### config.mk
export PLATFORM = ihp-sg13g2
export DESIGN_NAME = control_unit
export DESIGN_NICKNAME = d
export VERILOG_FILES = /design/src/rtl/ctrl_pkg.sv /design/src/rtl/input_sync_edge.sv /design/src/rtl/control_unit.sv
export SDC_FILE = /design/constraint.sdc
export NUM_CORES = 1
export LEC_CHECK = 0
export BUFFER_PORTS_ARGS = -buffer_cell sg13g2_buf_2
export CAP_MARGIN = 15
export CORE_MARGIN = 20
export CORE_UTILIZATION = 59
export DETAILED_ROUTE_END_ITERATION = 6
export PLACE_DENSITY = 0.87
export SYNTH_ARGS = -nofsm -noshare
export SYNTH_HDL_FRONTEND = slang
export SYNTH_HIERARCHICAL = 1
export SYNTH_SLANG_ARGS = --single-unit
### constraint.sdc
create_clock -name clk -period 2.1 [get_ports clk]
set_clock_uncertainty 0.2 [all_clocks]
set_input_delay 0.42 -clock clk [delete_from_list [all_inputs] [get_ports clk]]
set_output_delay 0.42 -clock clk [all_outputs]
set_load 0.02 [all_outputs]
### src/rtl/ctrl_pkg.sv
// Shared encodings for the CPU control unit: opcodes, functs, ALU ops,
// datapath select codes, sequencer states and the per-instruction decode.
package ctrl_pkg;

    typedef enum logic [2:0] {
        ST_FETCH   = 3'd0,
        ST_EXEC    = 3'd1,
        ST_MEM     = 3'd2,
        ST_WAIT_IN = 3'd3,
        ST_WB      = 3'd4,
        ST_HALTED  = 3'd5
    } state_e;

    localparam logic [5:0] OP_RTYPE = 6'h00;
    localparam logic [5:0] OP_J     = 6'h02;
    localparam logic [5:0] OP_BEQ   = 6'h04;
    localparam logic [5:0] OP_BNE   = 6'h05;
    localparam logic [5:0] OP_ADDI  = 6'h08;
    localparam logic [5:0] OP_SLTI  = 6'h0A;
    localparam logic [5:0] OP_ANDI  = 6'h0C;
    localparam logic [5:0] OP_ORI   = 6'h0D;
    localparam logic [5:0] OP_LW    = 6'h23;
    localparam logic [5:0] OP_SW    = 6'h2B;
    localparam logic [5:0] OP_IN    = 6'h30;
    localparam logic [5:0] OP_OUT   = 6'h31;
    localparam logic [5:0] OP_HLT   = 6'h3F;

    localparam logic [5:0] FN_SLL = 6'h00;
    localparam logic [5:0] FN_SRL = 6'h02;
    localparam logic [5:0] FN_JR  = 6'h08;
    localparam logic [5:0] FN_ADD = 6'h20;
    localparam logic [5:0] FN_SUB = 6'h22;
    localparam logic [5:0] FN_AND = 6'h24;
    localparam logic [5:0] FN_OR  = 6'h25;
    localparam logic [5:0] FN_XOR = 6'h26;
    localparam logic [5:0] FN_NOR = 6'h27;
    localparam logic [5:0] FN_SLT = 6'h2A;

    typedef enum logic [3:0] {
        ALU_ADD   = 4'd0,
        ALU_SUB   = 4'd1,
        ALU_AND   = 4'd2,
        ALU_OR    = 4'd3,
        ALU_SLT   = 4'd4,
        ALU_SLL   = 4'd5,
        ALU_SRL   = 4'd6,
        ALU_NOR   = 4'd7,
        ALU_XOR   = 4'd8,
        ALU_PASSB = 4'd9
    } alu_op_e;

    typedef enum logic [1:0] {
        M16_IMM  = 2'd0,
        M16_SW   = 2'd1,
        M16_PC   = 2'd2,
        M16_RSVD = 2'd3
    } mux16_e;

    typedef enum logic [2:0] {
        PC_INC  = 3'd0,
        PC_BEQ  = 3'd1,
        PC_BNE  = 3'd2,
        PC_JUMP = 3'd3,
        PC_JREG = 3'd4
    } mux_pc_e;

    // Which state follows EXEC for a given opcode.
    typedef enum logic [1:0] {
        FLOW_WB      = 2'd0,
        FLOW_MEM     = 2'd1,
        FLOW_WAIT_IN = 2'd2,
        FLOW_HALT    = 2'd3
    } flow_e;

    typedef struct packed {
        logic    reg_we;
        logic    mem_we;
        logic    disp_we;
        logic    mux5;
        mux16_e  mux16;
        logic    mux32;
        mux_pc_e mux_pc;
        alu_op_e alu;
        logic    mem_to_reg;
    } ctrl_t;

    // An all-zero control word is a NOP: no strobes, PC+1.
    localparam ctrl_t CTRL_NOP = '0;

    function automatic flow_e op_flow(input logic [5:0] opcode);
        flow_e f;
        case (opcode)
            OP_LW:   f = FLOW_MEM;
            OP_IN:   f = FLOW_WAIT_IN;
            OP_HLT:  f = FLOW_HALT;
            default: f = FLOW_WB;
        endcase
        return f;
    endfunction

    function automatic ctrl_t decode(input logic [5:0] opcode, input logic [5:0] funct);
        ctrl_t c;
        c = CTRL_NOP;
        case (opcode)
            OP_RTYPE: begin
                c.reg_we = 1'b1;
                case (funct)
                    FN_ADD:  c.alu = ALU_ADD;
                    FN_SUB:  c.alu = ALU_SUB;
                    FN_AND:  c.alu = ALU_AND;
                    FN_OR:   c.alu = ALU_OR;
                    FN_SLT:  c.alu = ALU_SLT;
                    FN_SLL:  c.alu = ALU_SLL;
                    FN_SRL:  c.alu = ALU_SRL;
                    FN_NOR:  c.alu = ALU_NOR;
                    FN_XOR:  c.alu = ALU_XOR;
                    FN_JR: begin
                        c.reg_we = 1'b0;
                        c.mux_pc = PC_JREG;
                    end
                    default: c.reg_we = 1'b0;
                endcase
            end
            OP_ADDI, OP_ANDI, OP_ORI, OP_SLTI: begin
                c.reg_we = 1'b1;
                c.mux5   = 1'b1;
                c.mux32  = 1'b1;
                c.mux16  = M16_IMM;
                case (opcode)
                    OP_ANDI: c.alu = ALU_AND;
                    OP_ORI:  c.alu = ALU_OR;
                    OP_SLTI: c.alu = ALU_SLT;
                    default: c.alu = ALU_ADD;
                endcase
            end
            OP_LW: begin
                c.alu        = ALU_ADD;
                c.mux32      = 1'b1;
                c.mem_to_reg = 1'b1;
                c.mux5       = 1'b1;
                c.reg_we     = 1'b1;
            end
            OP_SW: begin
                c.alu    = ALU_ADD;
                c.mux32  = 1'b1;
                c.mem_we = 1'b1;
            end
            OP_BEQ: begin
                c.alu    = ALU_SUB;
                c.mux_pc = PC_BEQ;
            end
            OP_BNE: begin
                c.alu    = ALU_SUB;
                c.mux_pc = PC_BNE;
            end
            OP_J:   c.mux_pc = PC_JUMP;
            OP_IN: begin
                c.mux16  = M16_SW;
                c.mux32  = 1'b1;
                c.alu    = ALU_PASSB;
                c.mux5   = 1'b1;
                c.reg_we = 1'b1;
            end
            OP_OUT: c.disp_we = 1'b1;
            default: c = CTRL_NOP;
        endcase
        return c;
    endfunction

endpackage

### src/rtl/input_sync_edge.sv
// Multi-stage synchronizer for an asynchronous pushbutton followed by a
// one-cycle rising-edge pulse generator.
module input_sync_edge #(
    parameter int SYNC_STAGES = 2
) (
    input  logic clk,
    input  logic reset,
    input  logic async_in,
    output logic pulse
);

    logic [SYNC_STAGES-1:0] sync_q;
    logic                   prev_q;

    // NOTE: flops use non-blocking assignment so every stage samples the
    // previous stage's old value; blocking here would collapse the chain.
    always_ff @(posedge clk or posedge reset) begin
        if (reset) begin
            sync_q <= '0;
            prev_q <= 1'b0;
        end else begin
            sync_q <= {sync_q[SYNC_STAGES-2:0], async_in};
            prev_q <= sync_q[SYNC_STAGES-1];
        end
    end

    assign pulse = sync_q[SYNC_STAGES-1] & ~prev_q;

endmodule

### src/rtl/control_unit.sv
// Multi-cycle sequencer: decodes the fetched instruction and drives every
// datapath select and write strobe, holding the PC except in write-back.
module control_unit
    import ctrl_pkg::*;
#(
    parameter int SYNC_STAGES = 2
) (
    input  logic       clk,
    input  logic       reset,
    input  logic [5:0] opcode,
    input  logic [5:0] funct,
    input  logic       enter,
    output logic       halt,
    output logic       sreg,
    output logic       smux5,
    output logic [1:0] smux16,
    output logic       smux32,
    output logic [2:0] smuxPC,
    output logic [3:0] salu,
    output logic       smem,
    output logic       sdisplay,
    output logic       smemtoreg,
    output logic [2:0] state
);

    state_e state_q, state_d;
    ctrl_t  op_q, op_d;
    ctrl_t  dec;
    ctrl_t  sel;
    logic   enter_pulse;
    logic   in_wb;

    input_sync_edge #(
        .SYNC_STAGES(SYNC_STAGES)
    ) u_enter_sync (
        .clk     (clk),
        .reset   (reset),
        .async_in(enter),
        .pulse   (enter_pulse)
    );

    assign dec = decode(opcode, funct);

    always_ff @(posedge clk or posedge reset) begin
        if (reset) begin
            state_q <= ST_FETCH;
            op_q    <= CTRL_NOP;
        end else begin
            state_q <= state_d;
            op_q    <= op_d;
        end
    end

    // NOTE: every always_comb output gets a default first so no path through
    // the case leaves it unassigned, which would infer a latch.
    always_comb begin
        state_d = state_q;
        op_d    = op_q;
        case (state_q)
            ST_FETCH: state_d = ST_EXEC;
            ST_EXEC: begin
                op_d = dec;
                case (op_flow(opcode))
                    FLOW_MEM:     state_d = ST_MEM;
                    FLOW_WAIT_IN: state_d = ST_WAIT_IN;
                    FLOW_HALT:    state_d = ST_HALTED;
                    default:      state_d = ST_WB;
                endcase
            end
            ST_MEM:     state_d = ST_WB;
            ST_WAIT_IN: if (enter_pulse) state_d = ST_WB;
            ST_WB:      state_d = ST_FETCH;
            ST_HALTED:  state_d = ST_HALTED;
            default:    state_d = ST_FETCH;
        endcase
    end

    // EXEC sees the freshly fetched instruction directly; later states replay
    // the copy captured at the end of EXEC, so selects never glitch mid-op.
    always_comb begin
        sel = CTRL_NOP;
        case (state_q)
            ST_EXEC:                    sel = dec;
            ST_MEM, ST_WAIT_IN, ST_WB:  sel = op_q;
            default:                    sel = CTRL_NOP;
        endcase
    end

    assign in_wb     = (state_q == ST_WB);
    assign halt      = ~in_wb;
    assign sreg      = in_wb & sel.reg_we;
    assign smem      = in_wb & sel.mem_we;
    assign sdisplay  = in_wb & sel.disp_we;
    assign smuxPC    = in_wb ? sel.mux_pc : PC_INC;
    assign smux5     = sel.mux5;
    assign smux16    = sel.mux16;
    assign smux32    = sel.mux32;
    assign salu      = sel.alu;
    assign smemtoreg = sel.mem_to_reg;
    assign state     = state_q;

endmodule

==> flow_summary.yaml, run 1 <==
outcome:
  status: "finished clean"
setup_path:
  end_kind: "output port"
  cp.arrival_ns: 1.33
  worstPathRequired_ns: 1.48
  critical_path_class: "in -> out"
  cp-start-kind: "primary input"
  path_buf_inv: 3
  path_cells: "buf_2 -> buf_1 -> nor2_1 -> and3_1 -> a21oi_1 -> a21oi_1 -> a21o_1 -> buf_2"
  slowest_stage: "a21oi_1"
  crit_fanout: 6
  path_delay_family: "compound AO/OA/AOI/OAI gates"
  slowest_delay_ns: 0.17
clock_network:
  worstSkewPairLatency_ns: 0.19
  cts_resized: 0
  clkTransAtPathRegs_ns: 0.06
  htreeDepth: 2
  cts_tree: "built"
  cts.hold.buffers_added: 0
  cts_sinks: 20
  cts-buffers-inserted: 5
  postCtsSetupBuffers: 0
  clockRootBuffer: "buf_2"
  cts_buffer_depth: 2
grt:
  gr-total-overflow: 0
  antenna_found_initial: 0
  grt_max_degree: 9
  grtUsageTotal: 0.0689
  first_global_vias: 1315
  grt_pass1_wl_mm: 8.26
detailed_routing:
  wl_metal4_um: 262
  drt-vias-per-instance: 6.25
  drtIter0Drc: 142
  routed-via-count: 1299
  ant_nets: 0
  drcViolationCount: 0
  wl_metal3_mm: 1.90
  totalWireLength_mm: 5.06
  first_pass_iters: 4
  wl_metal2_mm: 2.90
  wl_per_cell_um: 24.3
yosys:
  synth_top_area_frac: 0.400
  synth_area_um2: 2450
  avgSynthCellArea_um2: 14.7
  synth_top_cell_by_area: "dfrbpq_1"
  synth_seq_cells: 20
  synth_most_common_cell: "nand2_1"
  ys_warn_count: 4
  synth-main-ff-cell: "dfrbpq_1"
  synth.net_count: 182
  syn_inst: 167
  yosysUniqueCellTypes: 35
  synth_area_leaders: "dfrbpq_1 40%, a21o_1 6.7%, nand2_1 6.2%"
  synth_common_cells: "21 x nand2_1, 20 x dfrbpq_1, 13 x a21o_1"
  synth.yosys.seq_area_share: 0.400
layout:
  nFillCells: 189
  area_growth_pct: 13.3
  diodes: 0
  fin_util: 0.719
  final_nets: 225
  stdcell_count: 208
  drive_above_1_share: 0.240
hold_path:
  hold_class: "reg -> reg"
power:
  seqPwrFrac: 0.580
  comb_power_share: 0.308
  vdd.ir_drop.worst_uv: 2630
  swShare: 0.290
  power_density_nw_per_um2: 396
  clockPowerShare: 0.112
  p_sw_mw: 0.319
  p_int_mw: 0.781
  leakage_nw: 81.6
sta:
  tns_ns: 0
  finalSetupViolations: 0
  holdWs_ns: 0.00586
  finalWorstSetupSlack_ns: 0.150
  slew_headroom: 0.910
  post-route-min-period_ns: 1.95
  drv_slew: 0
  drv_fanout: 0
  worstMarginPinSlew_ns: 0.225
  post-route-period-util: 0.929
  rsz0062_at_grt: "no"
  hold_viol: 0
  fmax_mhz: 513
die:
  start_util: 0.635
  die_area_um2: 10900
  coreArea_um2: 3860
  die_x_um: 104
  well_tap_count: 0
  die_h_um: 104
  rows: 16
  ioPinCount: 34
place:
  numPortBuffers: 32
  place_ws_ns: 0.159
  gp_congestion: 0.491
  dp_hpwl_mm: 4.17
  dp_cells: 203
run:
  drv_cap: 0
[power by group through the flow]
stage | clock, mW | combinational (mW) | sequential (mW)
after global placement | 0 | 0.324 | 0.641
after global routing | 0.141 | 0.372 | 0.640
final | 0.123 | 0.339 | 0.637
after CTS | 0.125 | 0.340 | 0.638
after floorplan | 0 | 0.216 | 0.648
after detailed placement | 0 | 0.338 | 0.646
[metal layers]
metal,vias up,GRT usage,part of all wire
Metal3,51,0.0924,0.38
Metal5,-,0,0
Metal2,575,0.197,0.57
Metal4,0,0.000905,0.052
Metal1,673,-,-
[worst reg2reg max path, delay by kind of cell, from the launching register on]
kind / cells / stage delay [ns]
buf+inv: 1 / 0.17
simple gates: 4 / 0.61
flops: 1 / 0.24
[worst paths after layout]
| kind | from | end | slack, ns | depth (start not counted) |
|---|---|---|---|---|
| min | u_enter_sync/sync_q[0] | u_enter_sync/sync_q[1] | 0.006 | 0 |
| max in group asynchronous | reset | op_q[9] | 1.11 | 3 |
| min in group asynchronous | reset | u_enter_sync/sync_q[0] | 0.28 | 2 |
| min reg2reg | u_enter_sync/sync_q[0] | u_enter_sync/sync_q[1] | 0.006 | 0 |
| max | opcode[1] | smux5 | 0.15 | 8 |
| max reg2reg | state[0] | state[0] | 0.77 | 5 |
[cells by family after synthesis]
logic type	after synthesis	synth area share
compound gates	36	0.161
xor+xnor	1	0.00592
mux	1	0.00740
buf+inv	17	0.0629
simple gates	91	0.360
other cells	1	0.00296
flops	20	0.400
[final cells by class]
type	instances	area (um^2)	area share
tie cells	1	7.26	0.00261
multi-input cells	129	1320	0.476
flip-flops and latches	20	980	0.353
repair buffers	43	370	0.133
clock buffers	5	45.4	0.0163
inverters	10	54.4	0.0196
[cell usage in the layout (no fill, tap or decap), types with 2 or more instances in the layout]
| master | instances |
|---|---|
| a21o_1 | 13 |
| a21oi_1 | 8 |
| a22oi_1 | 6 |
| and2_1 | 7 |
| and3_1 | 2 |
| buf_1 | 11 |
| buf_2 | 37 |
| dfrbpq_1 | 20 |
| inv_1 | 10 |
| nand2_1 | 21 |
| nand2_2 | 2 |
| nand2b_1 | 7 |
| nand3_1 | 7 |
| nand3b_1 | 4 |
| nor2_1 | 9 |
| nor2_2 | 2 |
| nor2b_1 | 8 |
| nor2b_2 | 2 |
| nor3_1 | 4 |
| nor4_1 | 4 |
| nor4_2 | 3 |
| o21ai_1 | 7 |
| or2_1 | 2 |
| or4_1 | 3 |
[sequential cells by signal (all words and copies together), names as in the netlist]
signal	flops
op_q	14
state	3
u_enter_sync/sync_q	2
u_enter_sync/prev_q	1
[through the flow]
step	power (mW)	area, um^2
3_3_place_gp	0.965	2720
5_1_grt	1.15	2780
6_report	1.10	2780
3_5_place_dp	0.984	2720
2_1_floorplan	0.864	2450
4_1_cts	1.10	2770
No activity file was read; power rests on OpenSTA's default activity.
==> run 2: changes to the inputs <==
--- a/config.mk
+++ b/config.mk
@@ -7,7 +7,6 @@
 export LEC_CHECK = 0
 export BUFFER_PORTS_ARGS = -buffer_cell sg13g2_buf_2
 export CAP_MARGIN = 15
-export CORE_MARGIN = 20
 export CORE_UTILIZATION = 59
 export DETAILED_ROUTE_END_ITERATION = 6
 export PLACE_DENSITY = 0.87
==> run 2 against run 1 <==
Compared with the run above: first-iteration DRC count is 2.1% lower; power increased by 0.34%; cell count rose by 0.48%; highest routed layer unchanged; cell area rose by 0.13%; sequential cell count did not move; global-route usage grew 0.53 points; hold slack gained 0.0036 ns; largest cell class unchanged; critical path depth fell by 2.
==> flow_summary.yaml, run 2 (synthesis gave the netlist of run 1 again) <==
place:
  numPortBuffers: 32
  dp_hpwl_mm: 4.07
  gp_congestion: 0.470
setup_path:
  critical_path_class: "in -> out"
  crit_path_start: "opcode[5]"
  end_kind: "output port"
  crit_fanout: 8
  cp-start-kind: "primary input"
  slowest_delay_ns: 0.29
  worstPathRequired_ns: 1.48
  r2r-start: "state[0]"
  cpMostUsedCell: "buf_2"
  cp.arrival_ns: 1.38
  path_cells: "buf_2 -> nor2_2 -> nand3b_1 -> nor4_1 -> a21o_1 -> buf_2"
  slowest_stage: "nor4_1"
run:
  drv_cap: 0
clock_network:
  cts_resized: 0
  cts.hold.buffers_added: 0
  clkTransAtPathRegs_ns: 0.06
  cts_sinks: 20
  worstSkewPairLatency_ns: 0.19
  postCtsSetupBuffers: 0
  htreeDepth: 2
  cts_tree: "built"
  cts_buffer_depth: 2
  clockRootBuffer: "buf_2"
  cts-buffers-inserted: 5
layout:
  regArea_um2: 980
  nFillCells: 183
  multi_input_area_um2: 1320
  drive_above_1_share: 0.244
  final_nets: 226
  final_common_cell: "buf_2"
  diodes: 0
  final_cell_mix: "38 x buf_2, 21 x nand2_1, 20 x dfrbpq_1, 13 x a21o_1, 11 x buf_1"
  largest_reg_flops: 14
  fin_util: 0.720
  area_growth_pct: 13.5
  regMostFlops: "op_q"
die:
  die_x_um: 99.5
  rows: 16
  coreArea_um2: 3860
  die_h_um: 99.5
  well_tap_count: 0
  die_area_um2: 9890
  ioPinCount: 34
  start_util: 0.635
power:
  swShare: 0.288
  p_total_mw: 1.10
  p_int_mw: 0.786
  leakage_nw: 83.3
  power_density_nw_per_um2: 397
  p_sw_mw: 0.318
  comb_power_share: 0.314
  seqPwrFrac: 0.575
  vdd.ir_drop.worst_uv: 4290
  clockPowerShare: 0.111
sta:
  slew_headroom: 0.894
  fmax_mhz: 501
  finalSetupViolations: 0
  post-route-period-util: 0.950
  tns_ns: 0
  drv_fanout: 0
  hold_viol: 0
  worstMarginPinSlew_ns: 0.266
  post-route-min-period_ns: 2.00
  holdWs_ns: 0.00943
  rsz0062_at_grt: "no"
  drv_slew: 0
grt:
  grt_use_metal3: 0.0984
  grt_use_metal4: 0
  grt_pass1_wl_mm: 8.06
  gr-max-usage-layer: "Metal2"
  grt_max_degree: 9
  antenna_found_initial: 0
  first_global_vias: 1284
  use_metal2: 0.213
  gr-total-overflow: 0
  grtUsageTotal: 0.0742
outcome:
  status: "finished clean"
detailed_routing:
  routed-via-count: 1346
  first_pass_iters: 4
  totalWireLength_mm: 4.95
  ant_nets: 0
  wl_per_cell_um: 23.7
  drt-vias-per-instance: 6.44
  wl_metal2_mm: 2.84
  drtIter0Drc: 139
  wl_metal4_um: 212
  wl_metal3_mm: 1.90
  drcViolationCount: 0
hold_path:
  hold_class: "reg -> reg"
  hold_start: "u_enter_sync/sync_q[0]"
[run 2: cell types whose count changed in the layout (fill, tap and decap cells not counted), sizes merged]
cell  previous run  this run
buf             48        49
[run 2: through the flow]
stage | cells | setup slack, ns | cell area [um^2]
floorplan | 167 | 0.408 | 2450
global placement | 204 | 0.101 | 2730
detailed placement | 204 | 0.0897 | 2730
CTS | 209 | 0.0704 | 2770
global route | 209 | 0.0209 | 2780
finish | 209 | 0.105 | 2780
[run 2: metal layers]
layer / vias up / part of all wire
Metal4: 0 / 0.043
Metal5: - / 0
Metal2: 616 / 0.57
Metal1: 681 / -
Metal3: 49 / 0.38
[run 2: power by group through the flow]
stage	clock network (mW)	registers, mW	logic, mW
floorplan	0	0.648	0.216
global placement	0	0.639	0.327
detailed placement	0	0.643	0.338
CTS	0.124	0.635	0.340
global route	0.136	0.638	0.385
finish	0.123	0.634	0.346
[run 2: final timing paths]
kind / endpoint / slack, ns / cells past startpoint
max: salu[2] / 0.10 / 6
min: u_enter_sync/sync_q[1] / 0.009 / 0
max reg2reg: op_q[12] / 0.60 / 6
min reg2reg: u_enter_sync/sync_q[1] / 0.009 / 0
max in group asynchronous: op_q[1] / 1.09 / 3
min in group asynchronous: u_enter_sync/sync_q[0] / 0.29 / 2
[run 2: final cells by class]
class,count,share of cell area
clock buffer,5,0.0163
inverter,10,0.0196
multi-input combinational,129,0.473
sequential,20,0.352
tie,1,0.00261
timing repair buffer,44,0.136
[run 2: critical path: cells and delay by family]
family | cells | cell delay [ns]
and+or+nand+nor | 3 | 0.63
buffers and inverters | 2 | 0.20
AOI/OAI and AO/OA | 1 | 0.13
==> run 3: changes to the inputs <==
--- a/config.mk
+++ b/config.mk
@@ -7,9 +7,10 @@
 export LEC_CHECK = 0
 export BUFFER_PORTS_ARGS = -buffer_cell sg13g2_buf_2
 export CAP_MARGIN = 15
-export CORE_UTILIZATION = 59
+export CORE_UTILIZATION = 45
+export CTS_BUF_LIST = sg13g2_buf_16
 export DETAILED_ROUTE_END_ITERATION = 6
-export PLACE_DENSITY = 0.87
+export PLACE_DENSITY = 0.68
 export SYNTH_ARGS = -nofsm -noshare
 export SYNTH_HDL_FRONTEND = slang
 export SYNTH_HIERARCHICAL = 1
==> run 3 against run 2 <==
Compared with the run above: die area up 20%; first-iteration DRC count down 32%; register-to-register slack better by 0.15 ns; critical endpoint unchanged.
==> flow_summary.yaml, run 3 (synthesis gave the netlist of run 1 again) <==
outcome:
  status: "finished clean"
power:
  swShare: 0.244
  comb_power_share: 0.231
  vdd.ir_drop.worst_uv: 3500
  clockPowerShare: 0.322
  leakage_nw: 161
  power_density_nw_per_um2: 483
  p_sw_mw: 0.349
  seqPwrFrac: 0.446
  p_int_mw: 1.09
detailed_routing:
  wl_metal2_mm: 2.69
  totalWireLength_mm: 5.01
  drt-vias-per-instance: 6.24
  drtIter0Drc: 94
  wl_per_cell_um: 24.0
  first_pass_iters: 4
  routed-via-count: 1305
  wl_metal3_mm: 2.14
  drcViolationCount: 0
  ant_nets: 0
  wl_metal4_um: 178
die:
  start_util: 0.465
  die_h_um: 109
  well_tap_count: 0
  rows: 19
  ioPinCount: 34
  coreArea_um2: 5270
  die_area_um2: 11800
  die_x_um: 109
layout:
  drive_above_1_share: 0.239
  stdcell_count: 209
  diodes: 0
  regMostFlops: "op_q"
  final_nets: 226
  nFillCells: 300
  area_growth_pct: 21.2
  largest_reg_flops: 14
  final_cell_mix: "32 x buf_2, 21 x nand2_1, 20 x dfrbpq_1, 13 x a21o_1, 11 x buf_1"
  final_common_cell: "buf_2"
clock_network:
  clkTransAtPathRegs_ns: 0.02
  cts_tree: "built"
  htreeDepth: 2
  clockRootBuffer: "buf_16"
  cts_buffer_depth: 2
  postCtsSetupBuffers: 0
  cts_sinks: 20
  cts-buffers-inserted: 5
  worstSkewPairLatency_ns: 0.13
place:
  dp_cells: 203
  numPortBuffers: 32
  dp_hpwl_mm: 4.08
  gp_congestion: 0.509
setup_path:
  reg2regPathDepth: 4
  rrSetupSlack_ns: 0.75
  endpoint: "salu[2]"
  worstPathRequired_ns: 1.48
  cp.arrival_ns: 1.36
  crit_path_start: "opcode[5]"
  end_kind: "output port"
  cp-start-kind: "primary input"
  r2r-start: "state[0]"
  critical_path_class: "in -> out"
  crit_fanout: 8
  r2r-end: "op_q[3]"
hold_path:
  hold_class: "reg -> reg"
sta:
  slew_headroom: 0.889
  hold_viol: 0
  post-route-period-util: 0.945
  drv_fanout: 0
  drv_slew: 0
  worstMarginPinSlew_ns: 0.277
  finalSetupViolations: 0
  post-route-min-period_ns: 1.98
  fmax_mhz: 504
  tns_ns: 0
  rsz0062_at_grt: "no"
grt:
  grt_max_degree: 9
  first_global_vias: 1343
  grtUsageTotal: 0.0620
  gr-total-overflow: 0
  grt_pass1_wl_mm: 8.41
  antenna_found_initial: 0
run:
  drv_cap: 0
==> run 3: cell count changes in the layout (fill, tap and decap cells not counted) <==
cell / previous run / this run
buf_2: 38 / 32
buf_16: 0 / 5
dlygate4sd3_1: 0 / 1
==> run 3: metal layers <==
metal	GRT usage	share of wire	vias up
Metal1	-	-	680
Metal2	0.171	0.54	590
Metal3	0.0880	0.43	35
Metal4	0	0.036	0
Metal5	0	0	-
==> run 3: how the worst min path moves through the flow <==
stage	startpoint	end	slack [ns]	cells after the start
6_report	u_enter_sync/sync_q[1]	u_enter_sync/prev_q	0.008	0
4_1_cts	u_enter_sync/sync_q[1]	u_enter_sync/prev_q	0.01	0
3_5_place_dp	u_enter_sync/sync_q[0]	u_enter_sync/sync_q[1]	-0.02	0
5_1_grt	u_enter_sync/sync_q[1]	u_enter_sync/prev_q	0.02	0
2_1_floorplan	u_enter_sync/sync_q[0]	u_enter_sync/sync_q[1]	-0.02	0
3_3_place_gp	u_enter_sync/sync_q[0]	u_enter_sync/sync_q[1]	-0.01	0
==> run 3: through the flow <==
| stage | power (mW) | instance area [um^2] | setup slack, ns | hold WS [ns] | util |
|---|---|---|---|---|---|
| 3_5_place_dp | 0.974 | 2720 | 0.110 | -0.0158 | 0.516 |
| 6_report | 1.44 | 2970 | 0.116 | 0.00778 | 0.563 |
| 4_1_cts | 1.44 | 2960 | 0.0850 | 0.0101 | 0.562 |
| 3_3_place_gp | 0.967 | 2720 | 0.106 | -0.0143 | 0.516 |
| 2_1_floorplan | 0.864 | 2450 | 0.408 | -0.0164 | - |
| 5_1_grt | 1.50 | 2970 | 0.0143 | 0.0174 | 0.563 |
==> run 3: repair_timing <==
action / in CTS / in global routing
gates resized for setup: 0 / 1
hold endpoints to repair: 1 / 0
hold buffers: 1 / 0
setup endpoints to repair: 0 / 2
==> run 3: power groups by stage <==
stage	Clock [mW]	Sequential, mW	Combinational, mW
2_1_floorplan	0	0.648	0.216
3_3_place_gp	0	0.641	0.326
3_5_place_dp	0	0.645	0.329
4_1_cts	0.468	0.641	0.331
5_1_grt	0.484	0.647	0.368
6_report	0.463	0.641	0.332
==> run 3: cell type report <==
cell class | instances | area, um^2 | share of cell area
multi-input combinational | 129 | 1320 | 0.443
tie | 1 | 7.26 | 0.00244
timing repair buffer | 44 | 386 | 0.130
clock buffer | 5 | 227 | 0.0764
sequential | 20 | 980 | 0.330
inverter | 10 | 54.4 | 0.0183
==> run 3: worst max-delay path, stage by stage <==
cell and delay (ns):
buf_2 0.10, nor2_2 0.11, nand3b_1 0.21, nor4_1 0.29, a21o_1 0.14, buf_2 0.10
